## src/rtl/ras_pred_if.sv

```systemverilog
// Fetch/decode side bus of the return-address stack predictor.
// The master drives the decoded instruction fields; the slave returns prediction and status.
interface ras_pred_if #(parameter int AW = 3);
  logic          en;
  logic          flush;
  logic [5:0]    op;
  logic [5:0]    funct;
  logic [4:0]    rs;
  logic [29:0]   pc;
  logic [31:0]   gpra;
  logic          pred_valid;
  logic [29:0]   pred_pc;
  logic          mispredict;
  logic [AW:0]   count;
  logic [15:0]   miss_cnt;

  modport master (
    output en, flush, op, funct, rs, pc, gpra,
    input  pred_valid, pred_pc, mispredict, count, miss_cnt
  );

  modport slave (
    input  en, flush, op, funct, rs, pc, gpra,
    output pred_valid, pred_pc, mispredict, count, miss_cnt
  );
endinterface

```

## src/rtl/ras_pred.sv

```systemverilog
// Return-address stack: pushes link addresses on jal/jalr, predicts jr $31 targets,
// and checks each prediction against the architectural register value.
module ras_pred #(
  parameter int DEPTH = 8,
  parameter int AW    = 3
) (
  input logic     clk,
  input logic     rst_n,
  ras_pred_if.slave bus
);
  localparam logic [AW:0]   FULL  = (AW+1)'(DEPTH);
  localparam logic [AW-1:0] ONE_P = 1;

  logic [29:0]   stk_q [DEPTH];
  logic [29:0]   stk_d [DEPTH];
  logic [AW-1:0] tp_q, tp_d, top_idx;
  logic [AW:0]   count_q, count_d;
  logic          mispredict_q, mispredict_d;
  logic [15:0]   miss_cnt_q, miss_cnt_d;
  logic          is_push, is_pop, pop_ok, miss;
  logic [29:0]   top_val;
  logic          unused_gpra_lo;

  assign unused_gpra_lo = ^bus.gpra[1:0];

  always_comb begin
    is_push = bus.en && ((bus.op == 6'b000011) ||
                         (bus.op == 6'b000000 && bus.funct == 6'b001001));
    is_pop  = bus.en && (bus.op == 6'b000000) && (bus.funct == 6'b001000) &&
              (bus.rs == 5'd31);
    top_idx = tp_q - ONE_P;
    top_val = stk_q[top_idx];
    pop_ok  = is_pop && (count_q != '0);
    miss    = (top_val != bus.gpra[31:2]);
  end

  assign bus.pred_valid = pop_ok;
  assign bus.pred_pc    = top_val;
  assign bus.mispredict = mispredict_q;
  assign bus.count      = count_q;
  assign bus.miss_cnt   = miss_cnt_q;

  always_comb begin
    stk_d        = stk_q;
    tp_d         = tp_q;
    count_d      = count_q;
    mispredict_d = 1'b0;
    miss_cnt_d   = miss_cnt_q;
    // flush wins over push/pop and ignores en; entries are left in place
    if (bus.flush) begin
      tp_d    = '0;
      count_d = '0;
    end else if (is_push) begin
      stk_d[tp_q] = bus.pc + 30'd1;
      tp_d        = tp_q + ONE_P;
      count_d     = (count_q == FULL) ? count_q : count_q + 1'b1;
    end else if (pop_ok) begin
      tp_d         = top_idx;
      count_d      = count_q - 1'b1;
      mispredict_d = miss;
      if (miss && miss_cnt_q != 16'hFFFF) miss_cnt_d = miss_cnt_q + 16'd1;
    end
  end

  always_ff @(posedge clk or negedge rst_n) begin
    if (!rst_n) begin
      for (int i = 0; i < DEPTH; i++) stk_q[i] <= '0;
      tp_q         <= '0;
      count_q      <= '0;
      mispredict_q <= 1'b0;
      miss_cnt_q   <= '0;
    end else begin
      stk_q        <= stk_d;
      tp_q         <= tp_d;
      count_q      <= count_d;
      mispredict_q <= mispredict_d;
      miss_cnt_q   <= miss_cnt_d;
    end
  end
endmodule

```

## src/flat_wrapper.sv

```systemverilog
// flat-port wrapper written by rule: the top's interface ports become plain ports
module ras_pred_flat 
#(
  parameter int DEPTH = 8,
  parameter int AW    = 3
)
  (clk, rst_n, bus_en, bus_flush, bus_op, bus_funct, bus_rs, bus_pc, bus_gpra, bus_pred_valid, bus_pred_pc, bus_mispredict, bus_count, bus_miss_cnt);
  ras_pred_if #(.AW(AW)) bus_i ();
  input logic clk;
  input logic rst_n;
  input wire logic [$bits(bus_i.en)-1:0] bus_en;
  input wire logic [$bits(bus_i.flush)-1:0] bus_flush;
  input wire logic [$bits(bus_i.op)-1:0] bus_op;
  input wire logic [$bits(bus_i.funct)-1:0] bus_funct;
  input wire logic [$bits(bus_i.rs)-1:0] bus_rs;
  input wire logic [$bits(bus_i.pc)-1:0] bus_pc;
  input wire logic [$bits(bus_i.gpra)-1:0] bus_gpra;
  output wire logic [$bits(bus_i.pred_valid)-1:0] bus_pred_valid;
  output wire logic [$bits(bus_i.pred_pc)-1:0] bus_pred_pc;
  output wire logic [$bits(bus_i.mispredict)-1:0] bus_mispredict;
  output wire logic [$bits(bus_i.count)-1:0] bus_count;
  output wire logic [$bits(bus_i.miss_cnt)-1:0] bus_miss_cnt;
  assign bus_i.en = bus_en;
  assign bus_i.flush = bus_flush;
  assign bus_i.op = bus_op;
  assign bus_i.funct = bus_funct;
  assign bus_i.rs = bus_rs;
  assign bus_i.pc = bus_pc;
  assign bus_i.gpra = bus_gpra;
  assign bus_pred_valid = bus_i.pred_valid;
  assign bus_pred_pc = bus_i.pred_pc;
  assign bus_mispredict = bus_i.mispredict;
  assign bus_count = bus_i.count;
  assign bus_miss_cnt = bus_i.miss_cnt;
  ras_pred #(.DEPTH(DEPTH), .AW(AW)) u_core (.clk(clk), .rst_n(rst_n), .bus(bus_i));
endmodule
```

## config.mk

```make
export PLATFORM = asap7
export DESIGN_NAME = ras_pred_flat
export DESIGN_NICKNAME = d
export VERILOG_FILES = /design/src/rtl/ras_pred_if.sv /design/src/rtl/ras_pred.sv /design/src/flat_wrapper.sv
export SDC_FILE = /design/constraint.sdc
export NUM_CORES = 1
export LEC_CHECK = 0
export BUFFER_PORTS_ARGS = -buffer_cell BUFx2_ASAP7_75t_R
export CAP_MARGIN = 20
export CORE_ASPECT_RATIO = 0.9
export CORE_MARGIN = 1.5
export CORE_UTILIZATION = 42
export CORNER = BC
export CTS_CLUSTER_DIAMETER = 40
export CTS_CLUSTER_SIZE = 8
export DETAILED_ROUTE_END_ITERATION = 7
export PLACE_DENSITY = 0.67
export SLEW_MARGIN = 20
export SYNTH_ARGS = -nofsm -noshare
export SYNTH_HDL_FRONTEND = slang
export SYNTH_SLANG_ARGS = --single-unit
```

## constraint.sdc

```tcl
# times in ps, capacitances in fF
create_clock -name clk -period 820 [get_ports clk]
set_clock_uncertainty 5 [all_clocks]
set_input_delay 41 -clock clk [delete_from_list [all_inputs] [get_ports clk]]
set_output_delay 41 -clock clk [all_outputs]
set_load 1 [all_outputs]
```

==> results of run 1 <==
## registers in the layout, indices dropped and copies added (netlist names)
signal	count
u_core.bus.miss_cnt	16
u_core.bus.count	4
u_core.bus.mispredict	1
u_core.stk_q	240
u_core.tp_q	3
## power groups by stage
stage / combinational [mW] / sequential, mW / clock (mW)
2_1_floorplan: 0.163 / 0.423 / 0
3_3_place_gp: 0.215 / 0.425 / 0
3_5_place_dp: 0.217 / 0.426 / 0
4_1_cts: 0.218 / 0.419 / 0.622
5_1_grt: 0.230 / 0.419 / 0.641
6_report: 0.219 / 0.419 / 0.619
## what timing repair did
item                                    in CTS  in global routing
endpoints found under the hold margin       52                  0
hold buffers                                 5                  0
endpoints found under the setup margin       0                  0
## tightest hold or removal path: cells and delay by family
kind / cells / cell delay, ps
buf+inv: 4 / 60
## cell families after synthesis
group,count (synthesis),share of synthesized area [%]
xor gates and xnor gates,60,4.01
DFF,264,41.4
buffers and inverters,238,5.84
adders and majority gates,1,0.0845
AOI/OAI and AO/OA,512,27.1
other,1,0.0181
and+or+nand+nor,568,21.5
## layer usage
metal  vias up  GRT usage [%]
M7           -              0
M6           0              0
M5           2           1.94
M4         141           2.55
M3        1014           17.3
M2        9707           22.0
M1        6069              -
## cells in the final DEF, fill, tap and decap left out, drive strengths merged, types with 50 or more instances in the layout
cell type and instances:
DFFASRHQN 264, TIEHI 264, NAND2 262, OA21 236, BUF 192, INV 117
AND2 90, OA211 70, AOI211 64, AO211 60, AO21 50, OR3 50
## final timing paths
| kind | slack [ps] | cells past startpoint | startpoint | end |
|---|---|---|---|---|
| setup / recovery | 230 | 11 | u_core.tp_q[1]$_DFFE_PN0P_ | u_core.bus.miss_cnt[13]$_DFFE_PN0P_ |
| hold / removal | 7 | 4 | rst_n | u_core.bus.miss_cnt[5]$_DFFE_PN0P_ |
| setup reg to reg | 230 | 11 | u_core.tp_q[1]$_DFFE_PN0P_ | u_core.bus.miss_cnt[13]$_DFFE_PN0P_ |
| hold reg to reg | 36 | 1 | u_core.stk_q[33]$_DFFE_PN0P_ | u_core.stk_q[33]$_DFFE_PN0P_ |
| max in group asynchronous | 618 | 6 | rst_n | u_core.stk_q[144]$_DFFE_PN0P_ |
| min in group clk | 10 | 3 | bus_pc[29] | u_core.stk_q[239]$_DFFE_PN0P_ |
## final cells by class
type                            instances  area share (%)
Clock buffer                           39            4.29
Clock inverter                          1          0.0531
Inverter                              116            1.86
Multi-Input combinational cell       1141            46.4
Sequential cell                       264            36.4
Tap cell                              208            2.21
Tie cell                              264            4.20
Timing Repair Buffer                  153            4.54
==> flow_metrics.py, run 1 <==
metrics = {
    "status": {
        "status": "finished, final reports clean",
    },
    "placement": {
        "dpl.cell_count": 2136,
        "dp_hpwl_microns": 3380,
        "port_buffers": 132,
        "place.gp.congestion": 0.556,
        "placed_cell_area_sq_um": 261,
        "dp_slack_ps": 299,
    },
    "power": {
        "internal-power_mw": 0.920,
        "p_total_mw": 1.26,
        "p_sw_mw": 0.337,
        "power_frac_clock_pct": 49.2,
        "leakagePower_nw": 166,
        "power_density_nw_per_um2": 4570,
        "swShare_pct": 26.8,
        "p_comb_share_pct": 17.4,
        "sequentialPowerShare_pct": 33.4,
        "peakVddDrop_v": 0.00185,
    },
    "synthesis": {
        "netlist_area_sq_um": 242,
        "yosys.cell_types.count": 33,
        "ys_ff_latch": 264,
        "syn_inst": 1644,
        "ys_top_cells_by_count": "DFFASRHQNx1 (264), NAND2x1 (262), OA21x2 (236)",
        "yosysTopAreaCell": "DFFASRHQNx1",
        "syn_avg_cell_area_sq_um": 0.147,
        "yosys_warnings": 1,
        "netlist.area_leader.share_pct": 41.4,
        "synth_seq_area_share_pct": 41.4,
        "ys.flop_type": "DFFASRHQNx1",
        "synth_most_common_cell": "DFFASRHQNx1",
        "ys_top_cells_by_area": "DFFASRHQNx1 (41%), OA21x2 (10%), NAND2x1 (9.5%)",
        "async_flop_share_pct": 100,
    },
    "cells_and_area": {
        "antennaDiodeCount": 0,
        "drive_gt1_share_pct": 36.6,
        "multi_input_area_sq_um": 128,
        "fin_util_pct": 48.6,
        "finish.instance_area_sq_um": 275,
        "fillCellCount": 2819,
        "seq_area_sq_um": 100,
        "nets": 2062,
        "post_layout_nonfiller_instances": 2186,
        "area.growth.synth_to_final_pct": 13.7,
    },
    "route": {
        "routedWlPerCell_microns": 2.53,
        "drt_pass1_iterations": 4,
        "finalWirelength_microns": 5530,
        "m2_length_microns": 2200,
        "wl_m4_microns": 582,
        "wl_m3_microns": 2590,
        "via_count": 16933,
        "drtIter0Drc": 326,
        "vias_per_cell": 7.75,
        "drtAntennaViolNets": 0,
        "drc": 0,
        "highest_layer": "M6",
    },
    "sta": {
        "tightest_slew_ps": 257,
        "final.period_utilization_pct": 72.0,
        "worst_hold_slack_ps": 7.50,
        "period_minus_slack_ps": 590,
        "slew_headroom_pct": 19.7,
        "fin_tns_setup_ps": 0,
        "max_freq_mhz": 1690,
        "finalHoldViolations": 0,
        "rsz0062_at_grt": "false",
        "setup_ws_ps": 230,
        "slew_viol_final": 0,
        "setup_viol": 0,
    },
    "floorplan": {
        "fp.coreArea_sq_um": 565,
        "start_util_pct": 42.7,
        "ios": 135,
        "die_h_microns": 25.8,
        "die-area_sq_um": 728,
        "die_width_microns": 28.3,
        "rows": 83,
    },
    "critical_path": {
        "cp-end-kind": "register",
        "crit_arrival_ps": 640,
        "critPathTopFamily": "buffers and inverters",
        "critPathMostFrequentCell": "AND5x1",
        "crit_slowest_cell": "INVx3",
        "crit_buf_inv": 3,
        "cpPeakStageDelay_ps": 92,
        "crit_fanout": 119,
        "critPathKind": "reg2reg",
        "crit_path_cell_trace": "BUFx6f, INVx3, BUFx6f, AOI211x1, OA211x2, OR4x1, AND5x1, AND5x1, NAND3x2, AND5x1, XNOR2x2",
        "cp_data_required_time_ps": 869,
        "start_kind": "register",
    },
    "global_route": {
        "track_usage_pct": 8.93,
        "grt_pass1_wl_microns": 8420,
        "grt_max_degree": 120,
        "gr-total-overflow": 0,
        "grt_pass1_vias": 14914,
    },
    "cts": {
        "cts_tree": "done",
        "clock_sinks": 264,
        "cts_made_buffers": 38,
        "cts.path.max_buffers": 3,
        "htreeDepth": 2,
        "cts_resized": 0,
        "post_cts.repair.setup_buffers": 0,
        "clk_pin_slew_ps": 8,
        "clk_latency_ps": 69,
        "cts-root-buf": "BUFx8",
    },
    "job": {
        "cap_violations": 0,
    },
    "min_path": {
        "holdCritPathClass": "in2async",
    },
}
No activity file was read; power rests on OpenSTA's default activity.
==> run 2, diff against run 1 <==
clock period = 550 ps   (was 820 ps; I/O delays follow)
==> run 2 against run 1 <==
Global-route usage grew 0.14 points; critical path type unchanged; worst setup slack lost 130 ps; die area is the same; routed wire length grew 0.78%; combinational power grew 51%; worst hold slack lost 2.6 ps; via count grew 0.63%; final area grew 0.85%; cell count grew 1.6%.
==> flow_metrics.py, run 2 (synthesis gave the netlist of run 1 again) <==
metrics = {
    "status": {
        "status": "finished, final reports clean",
    },
    "critical_path": {
        "startpoint": "u_core.tp_q[0]$_DFFE_PN0P_",
        "cpPeakStageDelay_ps": 58,
        "ff2ff_setup_slack_ps": 100,
        "cp-end-kind": "register",
        "r2r_cells": 11,
        "crit_arrival_ps": 498,
        "start_kind": "register",
        "endpoint": "u_core.bus.miss_cnt[13]$_DFFE_PN0P_",
        "worstReg2RegEnd": "u_core.bus.miss_cnt[13]$_DFFE_PN0P_",
        "critPathKind": "reg2reg",
        "crit_fanout": 96,
        "r2r_start": "u_core.tp_q[0]$_DFFE_PN0P_",
        "crit_path_cell_trace": "BUFx6f, INVx2, BUFx6f, OA211x2, OR3x1, AND2x2, XNOR2x2, AND5x1, NAND3x2, AND5x1, XNOR2x2",
        "cp_data_required_time_ps": 598,
        "crit_slowest_cell": "OA211x2",
    },
    "cells_and_area": {
        "fillCellCount": 2850,
        "area.growth.synth_to_final_pct": 14.7,
        "drive_gt1_share_pct": 37.7,
        "antennaDiodeCount": 0,
        "final_cell_mix": "DFFASRHQNx1 (264), TIEHIx1 (264), NAND2x1 (259), OA21x2 (236), BUFx2 (158)",
        "nets": 2096,
        "largest_register": "u_core.stk_q",
        "largest_register_ffs": 240,
    },
    "floorplan": {
        "die-area_sq_um": 728,
        "fp.coreArea_sq_um": 565,
        "rows": 83,
        "start_util_pct": 42.7,
        "ios": 135,
        "die_h_microns": 25.8,
        "die_width_microns": 28.3,
    },
    "sta": {
        "final.period_utilization_pct": 81.9,
        "rsz0062_at_grt": "false",
        "setup_viol": 0,
        "slew_viol_final": 0,
        "worst_hold_slack_ps": 4.92,
        "slew_headroom_pct": 23.4,
        "finalHoldViolations": 0,
        "max_freq_mhz": 2220,
        "fin_tns_setup_ps": 0,
        "period_minus_slack_ps": 450,
        "tightest_slew_ps": 245,
    },
    "cts": {
        "clock_sinks": 264,
        "htreeDepth": 2,
        "cts_tree": "done",
        "clk_latency_ps": 68,
        "cts.path.max_buffers": 3,
        "post_cts.repair.setup_buffers": 0,
        "cts_made_buffers": 38,
        "clk_pin_slew_ps": 8,
        "cts-root-buf": "BUFx8",
    },
    "min_path": {
        "holdCritPathClass": "in2reg",
    },
    "route": {
        "drtAntennaViolNets": 0,
        "m2_length_microns": 2160,
        "vias_per_cell": 7.68,
        "routedWlPerCell_microns": 2.51,
        "finalWirelength_microns": 5570,
        "drtIter0Drc": 342,
        "via_count": 17039,
        "wl_m3_microns": 2650,
        "drc": 0,
        "wl_m4_microns": 619,
        "drt_pass1_iterations": 4,
    },
    "global_route": {
        "grt_pass1_vias": 15250,
        "grt_max_degree": 97,
        "gr-total-overflow": 0,
        "track_usage_pct": 9.08,
        "grt_pass1_wl_microns": 8530,
    },
    "placement": {
        "port_buffers": 132,
        "place.gp.congestion": 0.560,
        "dp_hpwl_microns": 3560,
    },
    "power": {
        "leakagePower_nw": 167,
        "power_density_nw_per_um2": 6770,
        "peakVddDrop_v": 0.00319,
    },
    "job": {
        "cap_violations": 0,
    },
}
[run 2: routing by layer]
| layer | up-vias | global-route usage [%] |
|---|---|---|
| M6 | 0 | 0 |
| M2 | 9739 | 22.4 |
| M1 | 6139 | - |
| M5 | 2 | 1.78 |
| M3 | 1018 | 18.0 |
| M7 | - | 0 |
| M4 | 141 | 2.22 |
[run 2: area by class of cell]
cell class	count	area (sq um)	share of cell area, %
Clock buffer	39	11.8	4.25
Clock inverter	1	0.146	0.0526
Inverter	116	5.12	1.85
Multi-Input combinational cell	1141	128	46.0
Sequential cell	264	100	36.1
Tap cell	208	6.07	2.19
Tie cell	264	11.5	4.17
Timing Repair Buffer	187	14.8	5.35
[run 2: metrics by stage]
stage	cells	area (sq um)	power, mW	util [%]	setup WS (ps)
after floorplan	1907	253	0.874	-	224
after global placement	2152	263	0.956	46.5	111
after detailed placement	2152	263	0.958	46.5	107
after CTS	2220	277	1.88	49.0	104
after global routing	2220	277	1.93	49.0	86.8
final	2220	277	1.88	49.0	99.7
[run 2: power by group]
group          internal, mW  leakage [nW]  switching (mW)
clock network         0.602          12.0           0.319
logic                 0.158           122           0.173
registers             0.614          33.2          0.0103
total                  1.37           167           0.503
[run 2: how the worst min path moves through the flow]
| stage | from | to | slack, ps | cells past startpoint |
|---|---|---|---|---|
| finish | bus_pc[5] | u_core.stk_q[5]$_DFFE_PN0P_ | 5 | 3 |
| floorplan | rst_n | u_core.bus.count[0]$_DFFE_PN0P_ | 6 | 0 |
| global route | bus_pc[22] | u_core.stk_q[22]$_DFFE_PN0P_ | 2 | 3 |
| detailed placement | rst_n | u_core.bus.miss_cnt[1]$_DFFE_PN0P_ | 33 | 1 |
| CTS | bus_pc[5] | u_core.stk_q[185]$_DFFE_PN0P_ | 0.3 | 3 |
| global placement | rst_n | u_core.bus.miss_cnt[1]$_DFFE_PN0P_ | 32 | 1 |
[run 2: repair_timing]
| action | CTS | global route |
|---|---|---|
| hold buffers | 28 | 0 |
| endpoints found under the setup margin | 0 | 0 |
| endpoints found under the hold margin | 192 | 0 |
[run 2: worst max-delay path: cells and delay by family, from the launching register on]
kind	cells	cell delay, ps
compound gates	1	58
buf+inv	3	87
simple gates	5	133
xor+xnor	2	40
flops	1	44
==> run 3, diff against run 2 <==
clock period = 418 ps   (was 550 ps; I/O delays follow)
==> run 3 against run 2 <==
Sequential cell count did not move; clock-buffer cell count unchanged; routed wire length up 3.4%; first-iteration DRC count down 7.0%.
==> flow_metrics.py, run 3 (synthesis gave the netlist of run 1 again) <==
metrics = {
    "min_path": {
        "holdCritPathClass": "in2reg",
    },
    "placement": {
        "dp_hpwl_microns": 3800,
        "dpl.cell_count": 2182,
        "place.gp.congestion": 0.561,
        "port_buffers": 132,
    },
    "cells_and_area": {
        "area.growth.synth_to_final_pct": 16.7,
        "largest_register": "u_core.stk_q",
        "largest_register_ffs": 240,
        "fillCellCount": 2821,
        "final_cell_mix": "DFFASRHQNx1 (264), TIEHIx1 (264), NAND2x1 (259), OA21x2 (236), BUFx2 (176)",
        "drive_gt1_share_pct": 39.1,
        "antennaDiodeCount": 0,
        "nets": 2143,
        "post_layout_nonfiller_instances": 2267,
    },
    "sta": {
        "finalHoldViolations": 0,
        "rsz0062_at_grt": "false",
        "setup_viol": 0,
        "slew_viol_final": 0,
        "slew_headroom_pct": 38.2,
        "period_minus_slack_ps": 392,
        "fin_tns_setup_ps": 0,
        "tightest_slew_ps": 198,
        "max_freq_mhz": 2550,
        "final.period_utilization_pct": 93.8,
    },
    "route": {
        "via_count": 17456,
        "vias_per_cell": 7.70,
        "drc": 0,
        "wl_m3_microns": 2750,
        "drtAntennaViolNets": 0,
        "wl_m4_microns": 649,
        "finalWirelength_microns": 5760,
        "drtIter0Drc": 318,
        "m2_length_microns": 2210,
        "routedWlPerCell_microns": 2.54,
        "drt_pass1_iterations": 4,
    },
    "power": {
        "peakVddDrop_v": 0.00341,
        "leakagePower_nw": 173,
        "power_density_nw_per_um2": 8790,
    },
    "critical_path": {
        "endpoint": "u_core.bus.miss_cnt[13]$_DFFE_PN0P_",
        "crit_arrival_ps": 440,
        "cp-end-kind": "register",
        "cp_data_required_time_ps": 466,
        "startpoint": "u_core.tp_q[1]$_DFFE_PN0P_",
        "start_kind": "register",
        "crit_fanout": 71,
        "critPathKind": "reg2reg",
        "r2r_cells": 11,
        "ff2ff_setup_slack_ps": 26,
        "worstReg2RegEnd": "u_core.bus.miss_cnt[13]$_DFFE_PN0P_",
        "r2r_start": "u_core.tp_q[1]$_DFFE_PN0P_",
    },
    "floorplan": {
        "fp.coreArea_sq_um": 565,
        "rows": 83,
        "ios": 135,
        "die-area_sq_um": 728,
        "die_h_microns": 25.8,
        "start_util_pct": 42.7,
        "die_width_microns": 28.3,
    },
    "status": {
        "status": "finished, final reports clean",
    },
    "cts": {
        "clock_sinks": 264,
        "cts.path.max_buffers": 3,
        "clk_pin_slew_ps": 8,
        "cts_made_buffers": 38,
        "cts_tree": "done",
        "clk_latency_ps": 69,
        "htreeDepth": 2,
        "cts-root-buf": "BUFx8",
    },
    "job": {
        "cap_violations": 0,
    },
    "global_route": {
        "grt_max_degree": 72,
        "gr-total-overflow": 0,
        "grt_pass1_vias": 15617,
        "grt_pass1_wl_microns": 8770,
        "track_usage_pct": 9.37,
    },
}
-- run 3: area by class of cell --
class	instances	area [sq um]	share of cell area, %
clock buffers	39	11.8	4.18
clock inverters	1	0.146	0.0517
inverters	116	5.12	1.81
multi-input cells	1141	128	45.2
flip-flops and latches	264	100	35.5
well taps	208	6.07	2.15
tie cells	264	11.5	4.10
repair buffers	234	19.7	6.98
-- run 3: worst min path at each step --
stage	start	endpoint	slack, ps	depth (start not counted)
2_1_floorplan	rst_n	u_core.bus.count[0]$_DFFE_PN0P_	-1	0
3_3_place_gp	rst_n	u_core.bus.miss_cnt[1]$_DFFE_PN0P_	31	1
3_5_place_dp	rst_n	u_core.bus.miss_cnt[1]$_DFFE_PN0P_	32	1
4_1_cts	bus_pc[12]	u_core.stk_q[162]$_DFFE_PN0P_	0.2	4
5_1_grt	bus_pc[25]	u_core.stk_q[25]$_DFFE_PN0P_	1	4
6_report	bus_pc[12]	u_core.stk_q[222]$_DFFE_PN0P_	3	4
-- run 3: power by group --
group	switching [mW]	internal, mW
clock	0.423	0.793
combinational	0.232	0.212
sequential	0.0136	0.807
total	0.668	1.81
-- run 3: stage by stage --
| step | utilization (%) | hold slack, ps | power, mW | setup WS [ps] | cell area (sq um) |
|---|---|---|---|---|---|
| after floorplan | - | -1.00 | 1.15 | 92.5 | 253 |
| after global placement | 47.2 | 31.2 | 1.26 | 40.5 | 267 |
| after detailed placement | 47.2 | 32.4 | 1.27 | 37.2 | 267 |
| after CTS | 49.9 | 0.157 | 2.49 | 33.1 | 282 |
| after global routing | 49.9 | 1.37 | 2.55 | 21.4 | 282 |
| final | 49.9 | 3.24 | 2.48 | 26.0 | 282 |
-- run 3: layer usage --
layer	track usage (%)	vias up	share of wire, %
M5	1.97	2	2.7
M6	0	0	0
M4	2.47	146	11
M2	22.9	10005	38
M3	18.5	1070	48
M7	0	-	0
M1	-	6233	-
-- run 3: what timing repair did --
action / CTS / global route
hold endpoints to repair: 314 / 0
hold buffers: 45 / 0
setup buffers: 0 / 0
resized for setup: 0 / 0
-- run 3: worst max-delay path, cell delays in order, from the launching register on --
cell         delay (ps)
DFFASRHQNx1          42
BUFx3                21
BUFx6f               22
AND2x2               41
AOI211x1             14
OA211x2              25
OR4x1                13
AND5x1               33
AND5x1               39
NAND3x2              22
AND5x1               29
XNOR2x2              20
